$ cat src/rtl/seq_pattern_tx.sv
// Serial stimulus transmitter: FIFO-buffered parallel words shifted out MSB-first,
// with a tracker that produces the expected detector pulse and a match count.
module seq_pattern_tx #(
    parameter int              WIDTH   = 8,
    parameter int              DEPTH   = 4,
    parameter int              PLEN    = 4,
    parameter logic [PLEN-1:0] PATTERN = 4'b1011
) (
    input  logic             clk,
    input  logic             rst,
    input  logic [WIDTH-1:0] in_data,
    input  logic             in_valid,
    output logic             in_ready,
    output logic             ser_out,
    output logic             ser_valid,
    output logic             exp_op,
    output logic [15:0]      match_cnt,
    output logic             busy
);

    localparam int AW = (DEPTH > 1) ? $clog2(DEPTH) : 1;
    localparam int CW = $clog2(DEPTH + 1);
    localparam int IW = (WIDTH > 1) ? $clog2(WIDTH) : 1;
    localparam int HW = PLEN - 1;
    localparam int FW = $clog2(PLEN + 1);

    typedef enum logic {IDLE, SHIFT} state_t;

    logic [WIDTH-1:0] mem [DEPTH];
    logic [AW-1:0]    wr_ptr;
    logic [AW-1:0]    rd_ptr;
    logic [CW-1:0]    count;
    state_t           state;
    logic [IW-1:0]    idx;
    logic [WIDTH-1:0] sh;
    logic [HW-1:0]    hist;
    logic [FW-1:0]    fill;
    logic             push;
    logic             pop;
    logic             last_bit;
    logic             match;

    function automatic logic [15:0] sat_inc16(input logic [15:0] v);
        return (v == 16'hFFFF) ? v : v + 16'd1;
    endfunction

    assign in_ready = (count != CW'(DEPTH));
    assign push     = in_valid && in_ready;
    assign last_bit = (idx == IW'(WIDTH - 1));
    assign pop      = (count != '0) && ((state == IDLE) || last_bit);
    assign match    = ser_valid && (fill >= FW'(PLEN - 1)) && ({hist, ser_out} == PATTERN);
    assign busy     = (count != '0) || (state == SHIFT);

    // FIFO: storage is never reset, only the pointers and occupancy
    always_ff @(posedge clk) begin
        if (push) begin
            mem[wr_ptr] <= in_data;
        end
    end

    always_ff @(posedge clk) begin
        if (rst) begin
            wr_ptr <= '0;
            rd_ptr <= '0;
            count  <= '0;
        end else begin
            if (push) begin
                wr_ptr <= wr_ptr + AW'(1);
            end
            if (pop) begin
                rd_ptr <= rd_ptr + AW'(1);
            end
            case ({push, pop})
                2'b10:   count <= count + CW'(1);
                2'b01:   count <= count - CW'(1);
                default: count <= count;
            endcase
        end
    end

    // Shifter: sh holds the bits still to follow the one on ser_out
    always_ff @(posedge clk) begin
        if (pop) begin
            sh <= mem[rd_ptr] << 1;
        end else begin
            sh <= sh << 1;
        end
    end

    always_ff @(posedge clk) begin
        if (rst) begin
            state     <= IDLE;
            idx       <= '0;
            ser_out   <= 1'b0;
            ser_valid <= 1'b0;
        end else if (pop) begin
            state     <= SHIFT;
            idx       <= '0;
            ser_out   <= mem[rd_ptr][WIDTH-1];
            ser_valid <= 1'b1;
        end else if (state == SHIFT && !last_bit) begin
            idx     <= idx + IW'(1);
            ser_out <= sh[WIDTH-1];
        end else begin
            state     <= IDLE;
            idx       <= '0;
            ser_out   <= 1'b0;
            ser_valid <= 1'b0;
        end
    end

    // Tracker: any invalid cycle breaks the stream, so history restarts empty
    always_ff @(posedge clk) begin
        if (rst) begin
            hist      <= '0;
            fill      <= '0;
            exp_op    <= 1'b0;
            match_cnt <= '0;
        end else begin
            exp_op <= match;
            if (match) begin
                match_cnt <= sat_inc16(match_cnt);
            end
            if (ser_valid) begin
                hist <= HW'({hist, ser_out});
                if (fill < FW'(PLEN - 1)) begin
                    fill <= fill + FW'(1);
                end
            end else begin
                hist <= '0;
                fill <= '0;
            end
        end
    end

endmodule

$ cat config.mk
export PLATFORM = ihp-sg13g2
export DESIGN_NAME = seq_pattern_tx
export DESIGN_NICKNAME = d
export VERILOG_FILES = /design/src/rtl/seq_pattern_tx.sv
export SDC_FILE = /design/constraint.sdc
export NUM_CORES = 1
export LEC_CHECK = 0
export BUFFER_PORTS_ARGS = -buffer_cell sg13g2_buf_2
export CAP_MARGIN = 25
export CORE_MARGIN = 20
export CORE_UTILIZATION = 45
export CTS_CLUSTER_SIZE = 7
export DETAILED_ROUTE_END_ITERATION = 7
export PLACE_DENSITY = 0.76
export SYNTH_ARGS = -nofsm -noshare
export SYNTH_HDL_FRONTEND = slang
export SYNTH_SLANG_ARGS = --single-unit
$ cat constraint.sdc
create_clock -name clk -period 2.01 [get_ports clk]
set_input_delay 0.402 -clock clk [delete_from_list [all_inputs] [get_ports clk]]
set_output_delay 0.402 -clock clk [all_outputs]
set_load 0.05 [all_outputs]
==> results by group, run 1 <==
Worst setup path
  • Worst R2R Start: state$_SDFFE_PP0P_
  • Critical path's top delay family: simple AND/OR/NAND/NOR gates
  • Worst setup EP type: output pin
  • Crit path max fanout: 6
  • Slowest-stage cell, CP: dfrbpq_1
  • CP Launch Type: flop
  • CP arrival: 1.01 ns
  • Critical Path, Cell by Cell: nor3_1 > nand2b_1 > buf_2
  • Crit path largest cell delay: 0.22 ns
  • Worst Path Required: 1.61 ns
  • Crit path launch: count[2]$_SDFFE_PP0P_
  • CP Buf/Inv Count: 1
  • Crit Path Category: flop to output pin

Global route
  • GRT Total Usage: 5.31%
  • Vias in the first global route: 2294
  • Pin count of the biggest net entering global routing: 17
  • First-pass GRT wire length: 14400 um
  • Overflow after GRT: 0
  • Initial antenna violation count: 0

Clock network
  • Setup bufs post-CTS: 0
  • # clock sinks: 76
  • Longest Clk Path Bufs: 2
  • Worst skew pair latency: 0.34 ns
  • Clk root buf: buf_4
  • Num CTS Buffers: 17
  • Clock transition at path regs: 0.03 ns
  • Hold Buf Count CTS: 0
  • CTS tree: built
  • H-tree Lvls: 4
  • Cts repair resizes: 0

Hold path
  • Worst Hold Class: input port to flop
  • Hold_sp: rst

Route
  • Drt pass-1 iters: 4
  • Routed wire length: 8890 um
  • Routed Metal3 length: 3930 um
  • Routed WL per cell: 22.4 um
  • DRC Markers: 0
  • Wl on Metal2: 4920 um
  • DR iter-0 viols: 51
  • Via Count: 2157
  • Vias/cell: 5.43
  • Metal4 wire length: 35 um
  • Final ANT Viol Nets: 0

Placed design
  • IO buf count: 31
  • Post-DP HPWL: 6630 um
  • Cell Area, Placed: 6950 sq um
  • Routability cong.: 0.476

Floorplan
  • N_taps: 0
  • DIE AREA: 24700 sq um
  • Die Wd: 157 um
  • # rows: 30
  • Num ports: 32
  • Initial Util: 46.6%
  • Die H: 157 um
  • Core Area: 13200 sq um

Timing
  • Fin. max-slew vios: 0
  • Relative max-transition margin: 83.3%
  • Max frequency: 707 MHz
  • Period utilization: 70.4%
  • Setup_tns: 0 ns
  • Minimum clock period: 1.41 ns
  • Layout Skew: 0.00845 ns
  • Max-fanout violation count: 1
  • Final setup violation count: 0
  • Worst slew pin tran: 0.419 ns
  • Hold Vio Cnt, Final: 0
  • RSZ-0062 raised after global routing: false

Synthesis
  • Top cell type's share of synthesized area: 60.4%
  • Syn Std Cell Area: 6160 sq um
  • Top cells by area, synth: dfrbpq_1 (60%), mux2_1 (12%), mux4_1 (4.9%)
  • Warnings from Yosys: 1
  • Mapped Cells: 272
  • Synth cell count leaders: dfrbpq_1 (76), mux2_1 (40), nor2_1 (30)
  • Top FF cell, synth: dfrbpq_1
  • Synth Register Bits: 76
  • Largest area contributor in the netlist: dfrbpq_1
  • Yosys cell types: 32
  • Top-count cell post-synth: dfrbpq_1
  • Post-synthesis sequential area ratio: 60.4%
  • Post-Syn Area per Cell: 22.7 sq um

Finish
  • Cell area after layout: 7360 sq um
  • Antenna fix cells: 0
  • Post-layout nets: 406
  • Area Growth Syn to Fin: 19.4%
  • Share of layout cells above drive strength 1: 13.6%

Outcome
  • Failing checks: fanout limit
  • Run status: finished, violations left

Pwr
  • Power per cell area: 567 nW/um^2
  • Peak VDD IR: 0.00570 V
  • Leakage: 404 nW

Run
  • Max cap viols: 0
## registers in the layout, indices dropped and copies added, names as in the netlist, named ones only
name and flops:
match_cnt 16, mem 32, idx 3, fill 3
wr_ptr 2, ser_out 1, state 1, count 3
sh 7, rd_ptr 2, exp_op 1, hist 3
## placed cells by master (no fill, tap or decap), types with 9 or more instances in the layout
cell,count
a21oi_1,11
buf_1,9
buf_2,31
buf_8,16
dfrbpq_1,76
inv_1,14
mux2_1,40
nand2_1,13
nand3_1,10
nor2_1,30
nor3_1,10
tiehi,76
xnor2_1,14
## worst paths after layout
check                                                 end  slack (ns)  cells past startpoint
worst max-delay path                                 busy        0.60                      3
worst min-delay path                   state$_SDFFE_PP0P_        0.22                      2
worst max register to register  match_cnt[4]$_SDFFE_PP0P_        0.64                      6
worst min register to register         hist[2]$_SDFF_PP0_        0.27                      1
## metrics by stage
stage               power (mW)  std cells  utilization [%]  setup slack, ns  hold WS [ns]
floorplan                 3.06        347                -            0.730         0.254
global placement          3.19        376             52.5            0.667         0.258
detailed placement        3.21        376             52.5            0.638         0.261
CTS                       4.21        397             55.7            0.575         0.206
global route              4.33        397             55.7            0.497         0.191
finish                    4.17        397             55.7            0.595         0.216
## routing by layer
layer / part of all wire, % / GRT usage, % / vias to the layer above
Metal5: 0 / 0 / -
Metal4: 0.39 / 0 / 0
Metal3: 44 / 8.39 / 11
Metal2: 55 / 13.5 / 955
Metal1: - / - / 1191
## layout make-up
cell class / count / area (sq um)
flip-flops and latches: 76 / 3720
fillers: 706 / 5870
tie cells: 76 / 552
clock buffers: 17 / 392
inverters: 10 / 54.4
multi-input cells: 174 / 2270
repair buffers: 40 / 347
clock inverters: 4 / 21.8
## power by group
group	internal [mW]	switching, mW	total, mW
logic	0.342	0.248	0.590
registers	2.46	0.138	2.60
clock network	0.605	0.381	0.986
## logic make-up (layout without fill, tap and decap cells)
group | after synthesis | count (layout) | share of synthesized area [%]
XOR/XNOR | 16 | 16 | 3.77
other | 1 | 76 | 0.118
AND/OR/NAND/NOR | 93 | 93 | 13.5
AO/OA/AOI/OAI | 17 | 17 | 2.83
multiplexers | 48 | 48 | 16.7
flip-flops | 76 | 76 | 60.4
buffers and inverters | 21 | 71 | 2.62
No activity file was read; power rests on OpenSTA's default activity.
==> run 2: changes to the inputs <==
ABC_AREA = 1   (was not set)
clock period = 1.4 ns   (was 2.01 ns; I/O delays follow)
==> results by group, run 2 <==
Outcome
  • Run status: finished, violations left
  • Failing checks: fanout limit, setup timing

Pwr
  • Peak VDD IR: 0.00645 V (+13%)
  • Net Sw Frac: 20.8% (+2.4 points)
  • Pwr Total: 6.16 mW (+47%)
  • Power share of the clock group: 25.1% (+1.5 points)
  • Int Pwr: 4.88 mW (+43%)
  • Seq pwr share: 60.4% (-1.8 points)
  • Leakage: 373 nW (-7.7%)
  • P_sw: 1.28 mW (+67%)
  • Power per cell area: 758 nW/um^2 (+34%)
  • Combinational share of power: 14.5% (+0.4 points)

Finish
  • Top flop regs: mem (32), match_cnt (16), sh (7)
  • Post-layout nets: 560 (+38%)
  • Largest Register: mem
  • Largest register FFs: 32 (unchanged)
  • Antenna fix cells: 0 (unchanged)
  • Final Util: 60.2% (+4.5 points)
  • Fin cells: 562 (+42%)
  • Share of layout cells above drive strength 1: 15.8% (+2.2 points)
  • FF/Latch Area: 3730 sq um (+0.19%)
  • Area Growth Syn to Fin: 26.2%
  • # fillers: 741 (+5.0%)
  • Cell area after layout: 8120 sq um (+10%)
  • Commonest non-fill, non-tap cells in the layout: tiehi (76), dfrbpq_1 (72), nand2_1 (56), o21ai_1 (56), buf_1 (51)
  • Leading cell type in the layout, fill and taps excluded: tiehi
  • Multi-input gate area: 2380 sq um (+4.7%)

Global route
  • First-pass GRT wire length: 17400 um (+20%)
  • Overflow after GRT: 0 (unchanged)
  • GRT Total Usage: 5.85% (+0.54 points)
  • Initial antenna violation count: 0 (unchanged)
  • Pin count of the biggest net entering global routing: 17 (unchanged)
  • Vias in the first global route: 2951 (+29%)

Floorplan
  • Num ports: 32 (unchanged)
  • # rows: 30 (unchanged)
  • Initial Util: 47.7% (+1.1 points)
  • N_taps: 0 (unchanged)
  • Die H: 160 um (+1.6%)
  • Die Wd: 160 um (+1.6%)
  • DIE AREA: 25500 sq um (+3.3%)
  • Core Area: 13500 sq um (+2.1%)

Route
  • Routed wire length: 10500 um (+18%)
  • Drt pass-1 iters: 4 (unchanged)
  • Wl on Metal2: 6170 um (+25%)
  • DRC Markers: 0 (unchanged)
  • Vias/cell: 5.05 (-7.0%)
  • Final ANT Viol Nets: 0 (unchanged)
  • DR iter-0 viols: 115 (+130%)
  • Metal4 wire length: 113 um (+220%)
  • Routed Metal3 length: 4250 um (+8.0%)
  • Via Count: 2839 (+32%)
  • Routed WL per cell: 18.7 um (-16%)

Synthesis
  • Top cells by area, synth: dfrbpq_1 (58%), o21ai_1 (7.9%), nand2_1 (6.7%)
  • Top FF cell, synth: dfrbpq_1
  • Synth cell count leaders: dfrbpq_1 (76), nand2_1 (59), o21ai_1 (56)
  • Post-Syn Area per Cell: 16.4 sq um (-28%)
  • Syn Std Cell Area: 6440 sq um (+4.4%)
  • Complex-gate fraction of the synthesized area: 12.0% (+9.2 points)
  • Top-count cell post-synth: dfrbpq_1
  • Post-synthesis sequential area ratio: 57.9% (-2.6 points)
  • Yosys cell types: 28 (-13%)
  • Xor/xnor share of the synthesized area: 2.93% (-0.84 points)
  • Top cell type's share of synthesized area: 57.9% (-2.6 points)
  • Largest area contributor in the netlist: dfrbpq_1
  • Mapped Cells: 393 (+44%)
  • Post-synthesis mux area share: 1.97% (-15 points)
  • Simple logic cell fraction of the synthesized area: 18.9% (+5.3 points)
  • Warnings from Yosys: 1 (unchanged)
  • Main combinational cell family by area after synthesis: simple AND/OR/NAND/NOR gates
  • Synth Register Bits: 76 (unchanged)

Placed design
  • Dpl cells: 526 (+40%)
  • Post-DP HPWL: 7840 um (+18%)
  • Routability cong.: 0.516 (+8.4%)
  • Pre-CTS setup slack: -0.118 ns (-0.756 ns)
  • Cell Area, Placed: 7490 sq um (+7.8%)
  • IO buf count: 31 (unchanged)

Timing
  • RSZ-0062 raised after global routing: true
  • WHS: 0.132 ns (-0.0843 ns)
  • Final WS setup: -0.0979 ns (-0.693 ns)
  • Final setup violation count: 15 (+15)
  • Hold Vio Cnt, Final: 0 (unchanged)
  • Relative max-transition margin: 89.5% (+6.2 points)
  • Max-fanout violation count: 1 (unchanged)
  • Max frequency: 668 MHz
  • Period utilization: 107%
  • Minimum clock period: 1.50 ns
  • Fin. max-slew vios: 0 (unchanged)
  • Setup_tns: -1.24 ns (-1.24 ns)
  • Layout Skew: 0.00912 ns (+0.000673 ns)
  • Worst slew pin tran: 0.264 ns (-0.155 ns)

Clock network
  • # clock sinks: 76 (unchanged)
  • CTS tree: built
  • Worst skew pair latency: 0.33 ns (about the same)
  • Hold Buf Count CTS: 0 (unchanged)
  • Clk root buf: buf_4
  • Num CTS Buffers: 17 (unchanged)
  • H-tree Lvls: 4 (unchanged)
  • Longest Clk Path Bufs: 2 (unchanged)
  • Clock transition at path regs: 0.04 ns (about the same)

Worst setup path
  • CP arrival: 1.71 ns (+0.70 ns)
  • Crit path max fanout: 5 (-1)
  • Critical Path, Cell by Cell: nand2_2 > nor3_2 > nand4_1 > nor3_2 > nand4_1 > nor3_2 > nand3_1 > buf_4 > nand2_2 > inv_4 > buf_8 > nor2_2 > nor2_2
  • Worst Path Required: 1.61 ns (about the same)
  • Slowest-stage cell, CP: dfrbpq_2
  • Crit path largest cell delay: 0.19 ns (-0.03 ns)
  • Crit Path Category: flop to flop
  • R2R depth: 13 (+7)
  • Most frequent CP cell: nor3_2
  • Worst setup EP type: flop
  • CP Launch Type: flop

Hold path
  • Worst hold path cell count: 2 (unchanged)
  • Worst Hold Class: input port to flop

Run
  • Max cap viols: 0 (unchanged)
==> run 2: cell families (layout without fill, tap and decap cells) <==
kind of cell | after synthesis | after routing
AOI/OAI and AO/OA | 84 | 84
xor gates and xnor gates | 13 | 13
DFF | 76 | 76
other | 1 | 76
and+or+nand+nor | 151 | 151
muxes | 7 | 7
buffers and inverters | 61 | 155
==> run 2: power groups by stage <==
stage | sequential (mW) | clock, mW | combinational, mW
2_1_floorplan | 3.73 | 0 | 0.664
3_3_place_gp | 3.74 | 0 | 0.851
3_5_place_dp | 3.75 | 0 | 0.881
4_1_cts | 3.72 | 1.58 | 0.891
5_1_grt | 3.75 | 1.68 | 1.01
6_report | 3.72 | 1.55 | 0.891
==> run 2: critical path: cells and delay by family, from the launching register on <==
kind,cells,cell delay [ns]
and+or+nand+nor,10,0.97
buffers and inverters,3,0.23
DFF,1,0.19
==> run 2: cell type report <==
cell class / instances / share of cell area, %
clock buffer: 28 / 5.81
inverter: 44 / 3.08
multi-input combinational: 255 / 29.3
clock inverter: 4 / 0.268
sequential: 76 / 45.9
timing repair buffer: 79 / 8.82
tie: 76 / 6.79
==> run 2: timing repair <==
action / CTS / global route
endpoints found under the hold margin: 0 / 0
setup endpoints to repair: 15 / 19
pin swaps: 7 / 0
setup buffers: 4 / 1
gates resized for setup: 14 / 11
==> run 2: final timing paths <==
kind                                           startpoint                          to  slack (ns)
worst max register to register  match_cnt[1]$_SDFFE_PP0P_   match_cnt[1]$_SDFFE_PP0P_        -0.1
worst min-delay path                                  rst  match_cnt[10]$_SDFFE_PP0P_        0.13
worst max-delay path            match_cnt[1]$_SDFFE_PP0P_   match_cnt[1]$_SDFFE_PP0P_        -0.1
worst min register to register         hist[1]$_SDFF_PP0_          hist[2]$_SDFF_PP0_        0.27
==> run 2: metal layers <==
layer	global-route usage [%]	part of all wire [%]	vias up
Metal4	0	1.1	0
Metal3	8.95	40	13
Metal2	15.2	59	1244
Metal1	-	-	1582
Metal5	0	0	-
==> run 3: changes to the inputs <==
SETUP_SLACK_MARGIN = 0.15   (was not set)
SLEW_MARGIN = 5   (was not set)
==> results by group, run 3 (synthesis results as in run 2) <==
Pwr
  • Seq pwr share: 60.1% (-0.3 points)
  • Combinational share of power: 14.9% (+0.4 points)
  • Peak VDD IR: 0.0115 V (+79%)
  • Power per cell area: 747 nW/um^2 (-1.5%)
  • P_sw: 1.30 mW (+1.6%)
  • Net Sw Frac: 21.0% (+0.19 points)
  • Power share of the clock group: 25.0% (about the same)
  • Int Pwr: 4.90 mW (+0.47%)
  • Leakage: 369 nW (-0.92%)

Finish
  • Antenna fix cells: 0 (unchanged)
  • Commonest non-fill, non-tap cells in the layout: tiehi (76), dfrbpq_1 (72), buf_1 (58), o21ai_1 (56), nand2_1 (53)
  • Largest register FFs: 32 (unchanged)
  • Post-layout nets: 576 (+2.9%)
  • Final Util: 61.5% (+1.3 points)
  • # fillers: 699 (-5.7%)
  • Leading cell type in the layout, fill and taps excluded: tiehi
  • Top flop regs: mem (32), match_cnt (16), sh (7)
  • Largest Register: mem
  • Area Growth Syn to Fin: 29.0%
  • Share of layout cells above drive strength 1: 18.0% (+2.2 points)

Worst setup path
  • CP arrival: 1.81 ns (+0.10 ns)
  • R2R setup slack: -0.19 ns (-0.09 ns)
  • Crit Path Category: flop to flop
  • R2R depth: 17 (+4)
  • Worst setup EP type: flop
  • Reg2reg end: match_cnt[8]$_SDFFE_PP0P_
  • Worst R2R Start: match_cnt[2]$_SDFFE_PP0P_
  • CP Launch Type: flop
  • Crit path max fanout: 3 (-2)
  • Worst Path Required: 1.62 ns (about the same)

Clock network
  • Num CTS Buffers: 17 (unchanged)
  • Clk root buf: buf_4
  • Longest Clk Path Bufs: 2 (unchanged)
  • Clock transition at path regs: 0.03 ns (about the same)
  • CTS tree: built
  • H-tree Lvls: 4 (unchanged)
  • Worst skew pair latency: 0.34 ns (about the same)
  • Hold Buf Count CTS: 0 (unchanged)
  • # clock sinks: 76 (unchanged)

Hold path
  • Worst hold path cell count: 3 (+1)
  • Worst Hold Class: input port to flop
  • Hold_sp: in_data[5]
  • Hold path endpoint: mem[0][5]$_DFFE_PP_

Global route
  • First-pass GRT wire length: 17900 um (+3.1%)
  • Grt peak-use layer: Metal2
  • GRT Total Usage: 6.10% (+0.24 points)
  • Overflow after GRT: 0 (unchanged)
  • Metal3 Usage GRT: 8.69% (-0.26 points)
  • Vias in the first global route: 3012 (+2.1%)
  • Initial antenna violation count: 0 (unchanged)
  • Metal2 Use GR: 16.4% (+1.2 points)
  • Metal4 Track Usage GR: 0.213% (+0.21 points)
  • Pin count of the biggest net entering global routing: 17 (unchanged)

Timing
  • Max frequency: 629 MHz (-5.8%)
  • Fin. max-slew vios: 0 (unchanged)
  • Final WS setup: -0.189 ns (-0.0916 ns)
  • Worst slew pin tran: 0.265 ns (+0.000383 ns)
  • Period utilization: 114% (+6.5 points)
  • Final setup violation count: 16 (+1)
  • Hold Vio Cnt, Final: 0 (unchanged)
  • Max-fanout violation count: 1 (unchanged)
  • Layout Skew: 0.00536 ns (-0.00376 ns)
  • Relative max-transition margin: 89.4% (about the same)
  • WHS: 0.173 ns (+0.0413 ns)
  • Minimum clock period: 1.59 ns (+0.0916 ns)
  • RSZ-0062 raised after global routing: true

Floorplan
  • Num ports: 32 (unchanged)
  • Initial Util: 47.7% (unchanged)
  • Core Area: 13500 sq um (unchanged)
  • Die Wd: 160 um (unchanged)
  • N_taps: 0 (unchanged)
  • # rows: 30 (unchanged)
  • Die H: 160 um (unchanged)
  • DIE AREA: 25500 sq um (unchanged)

Outcome
  • Failing checks: fanout limit, setup timing
  • Run status: finished, violations left

Placed design
  • Routability cong.: 0.512 (-0.70%)
  • IO buf count: 31 (unchanged)
  • Post-DP HPWL: 7920 um (+0.98%)

Route
  • Vias/cell: 5.10 (+1.0%)
  • Drt pass-1 iters: 4 (unchanged)
  • Via Count: 2949 (+3.9%)
  • DR iter-0 viols: 89 (-23%)
  • Routed WL per cell: 19.2 um (+2.6%)
  • DRC Markers: 0 (unchanged)
  • Final ANT Viol Nets: 0 (unchanged)
  • Routed wire length: 11100 um (+5.5%)

Run
  • Max cap viols: 0 (unchanged)
-- run 3: cell types whose count changed in the layout (fill, tap and decap cells not counted), sizes merged --
cell	before	now
buf	107	123
-- run 3: layout make-up --
cell class | instances | area (sq um) | share of cell area (%)
sequential | 76 | 3730 | 44.9
multi-input combinational | 255 | 2410 | 29.0
timing repair buffer | 95 | 860 | 10.4
tie | 76 | 552 | 6.64
clock buffer | 28 | 472 | 5.68
inverter | 44 | 254 | 3.06
clock inverter | 4 | 21.8 | 0.262
-- run 3: worst max path at each step --
stage | start | end | slack (ns) | depth (start not counted)
3_5_place_dp | match_cnt[2]$_SDFFE_PP0P_ | match_cnt[0]$_SDFFE_PP0P_ | -0.14 | 12
4_1_cts | match_cnt[0]$_SDFFE_PP0P_ | match_cnt[0]$_SDFFE_PP0P_ | -0.12 | 12
3_3_place_gp | match_cnt[2]$_SDFFE_PP0P_ | match_cnt[0]$_SDFFE_PP0P_ | 0.009 | 12
6_report | match_cnt[2]$_SDFFE_PP0P_ | match_cnt[8]$_SDFFE_PP0P_ | -0.19 | 17
5_1_grt | match_cnt[0]$_SDFFE_PP0P_ | match_cnt[8]$_SDFFE_PP0P_ | -0.34 | 17
2_1_floorplan | match_cnt[0]$_SDFFE_PP0P_ | match_cnt[4]$_SDFFE_PP0P_ | -0.28 | 12
-- run 3: power groups by stage --
| stage | clock network (mW) | logic [mW] | registers, mW |
|---|---|---|---|
| 2_1_floorplan | 0 | 0.666 | 3.73 |
| 3_3_place_gp | 0 | 0.858 | 3.74 |
| 3_5_place_dp | 0 | 0.884 | 3.75 |
| 4_1_cts | 1.58 | 0.897 | 3.72 |
| 5_1_grt | 1.67 | 1.04 | 3.76 |
| 6_report | 1.55 | 0.924 | 3.72 |
-- run 3: what timing repair did --
action | CTS | global route
pin swaps | 0 | 10
setup endpoints to repair | 17 | 53
setup buffers | 13 | 9
hold endpoints to repair | 0 | 0
gates resized for setup | 16 | 27
-- run 3: per-layer routing --
layer	routed length [um]	vias up
Metal2	6440	1287
Metal3	4350	48
Metal4	322	0
Metal5	0	-
Metal1	-	1614
-- run 3: through the flow --
step	area, sq um	power (mW)	std cells	setup slack, ns	TNS [ns]
floorplan	6990	4.39	468	-0.277	-4.12
global placement	7460	4.60	524	0.00892	0
detailed placement	7460	4.64	524	-0.144	-1.86
CTS	8110	6.21	569	-0.124	-1.64
global route	8300	6.46	578	-0.341	-4.77
finish	8300	6.20	578	-0.189	-2.36
-- run 3: critical path, stage by stage, from the launching register on --
cell and delay [ns]:
dfrbpq_2 0.20, inv_4 0.03, nor3_2 0.11, nand4_1 0.19
buf_1 0.11, buf_1 0.07, buf_1 0.06, buf_1 0.06
buf_1 0.06, buf_1 0.06, buf_1 0.06, buf_1 0.07
buf_2 0.08, o21ai_1 0.08, nand2b_1 0.07, nand3_1 0.05
nand2_1 0.05, nor2_1 0.05
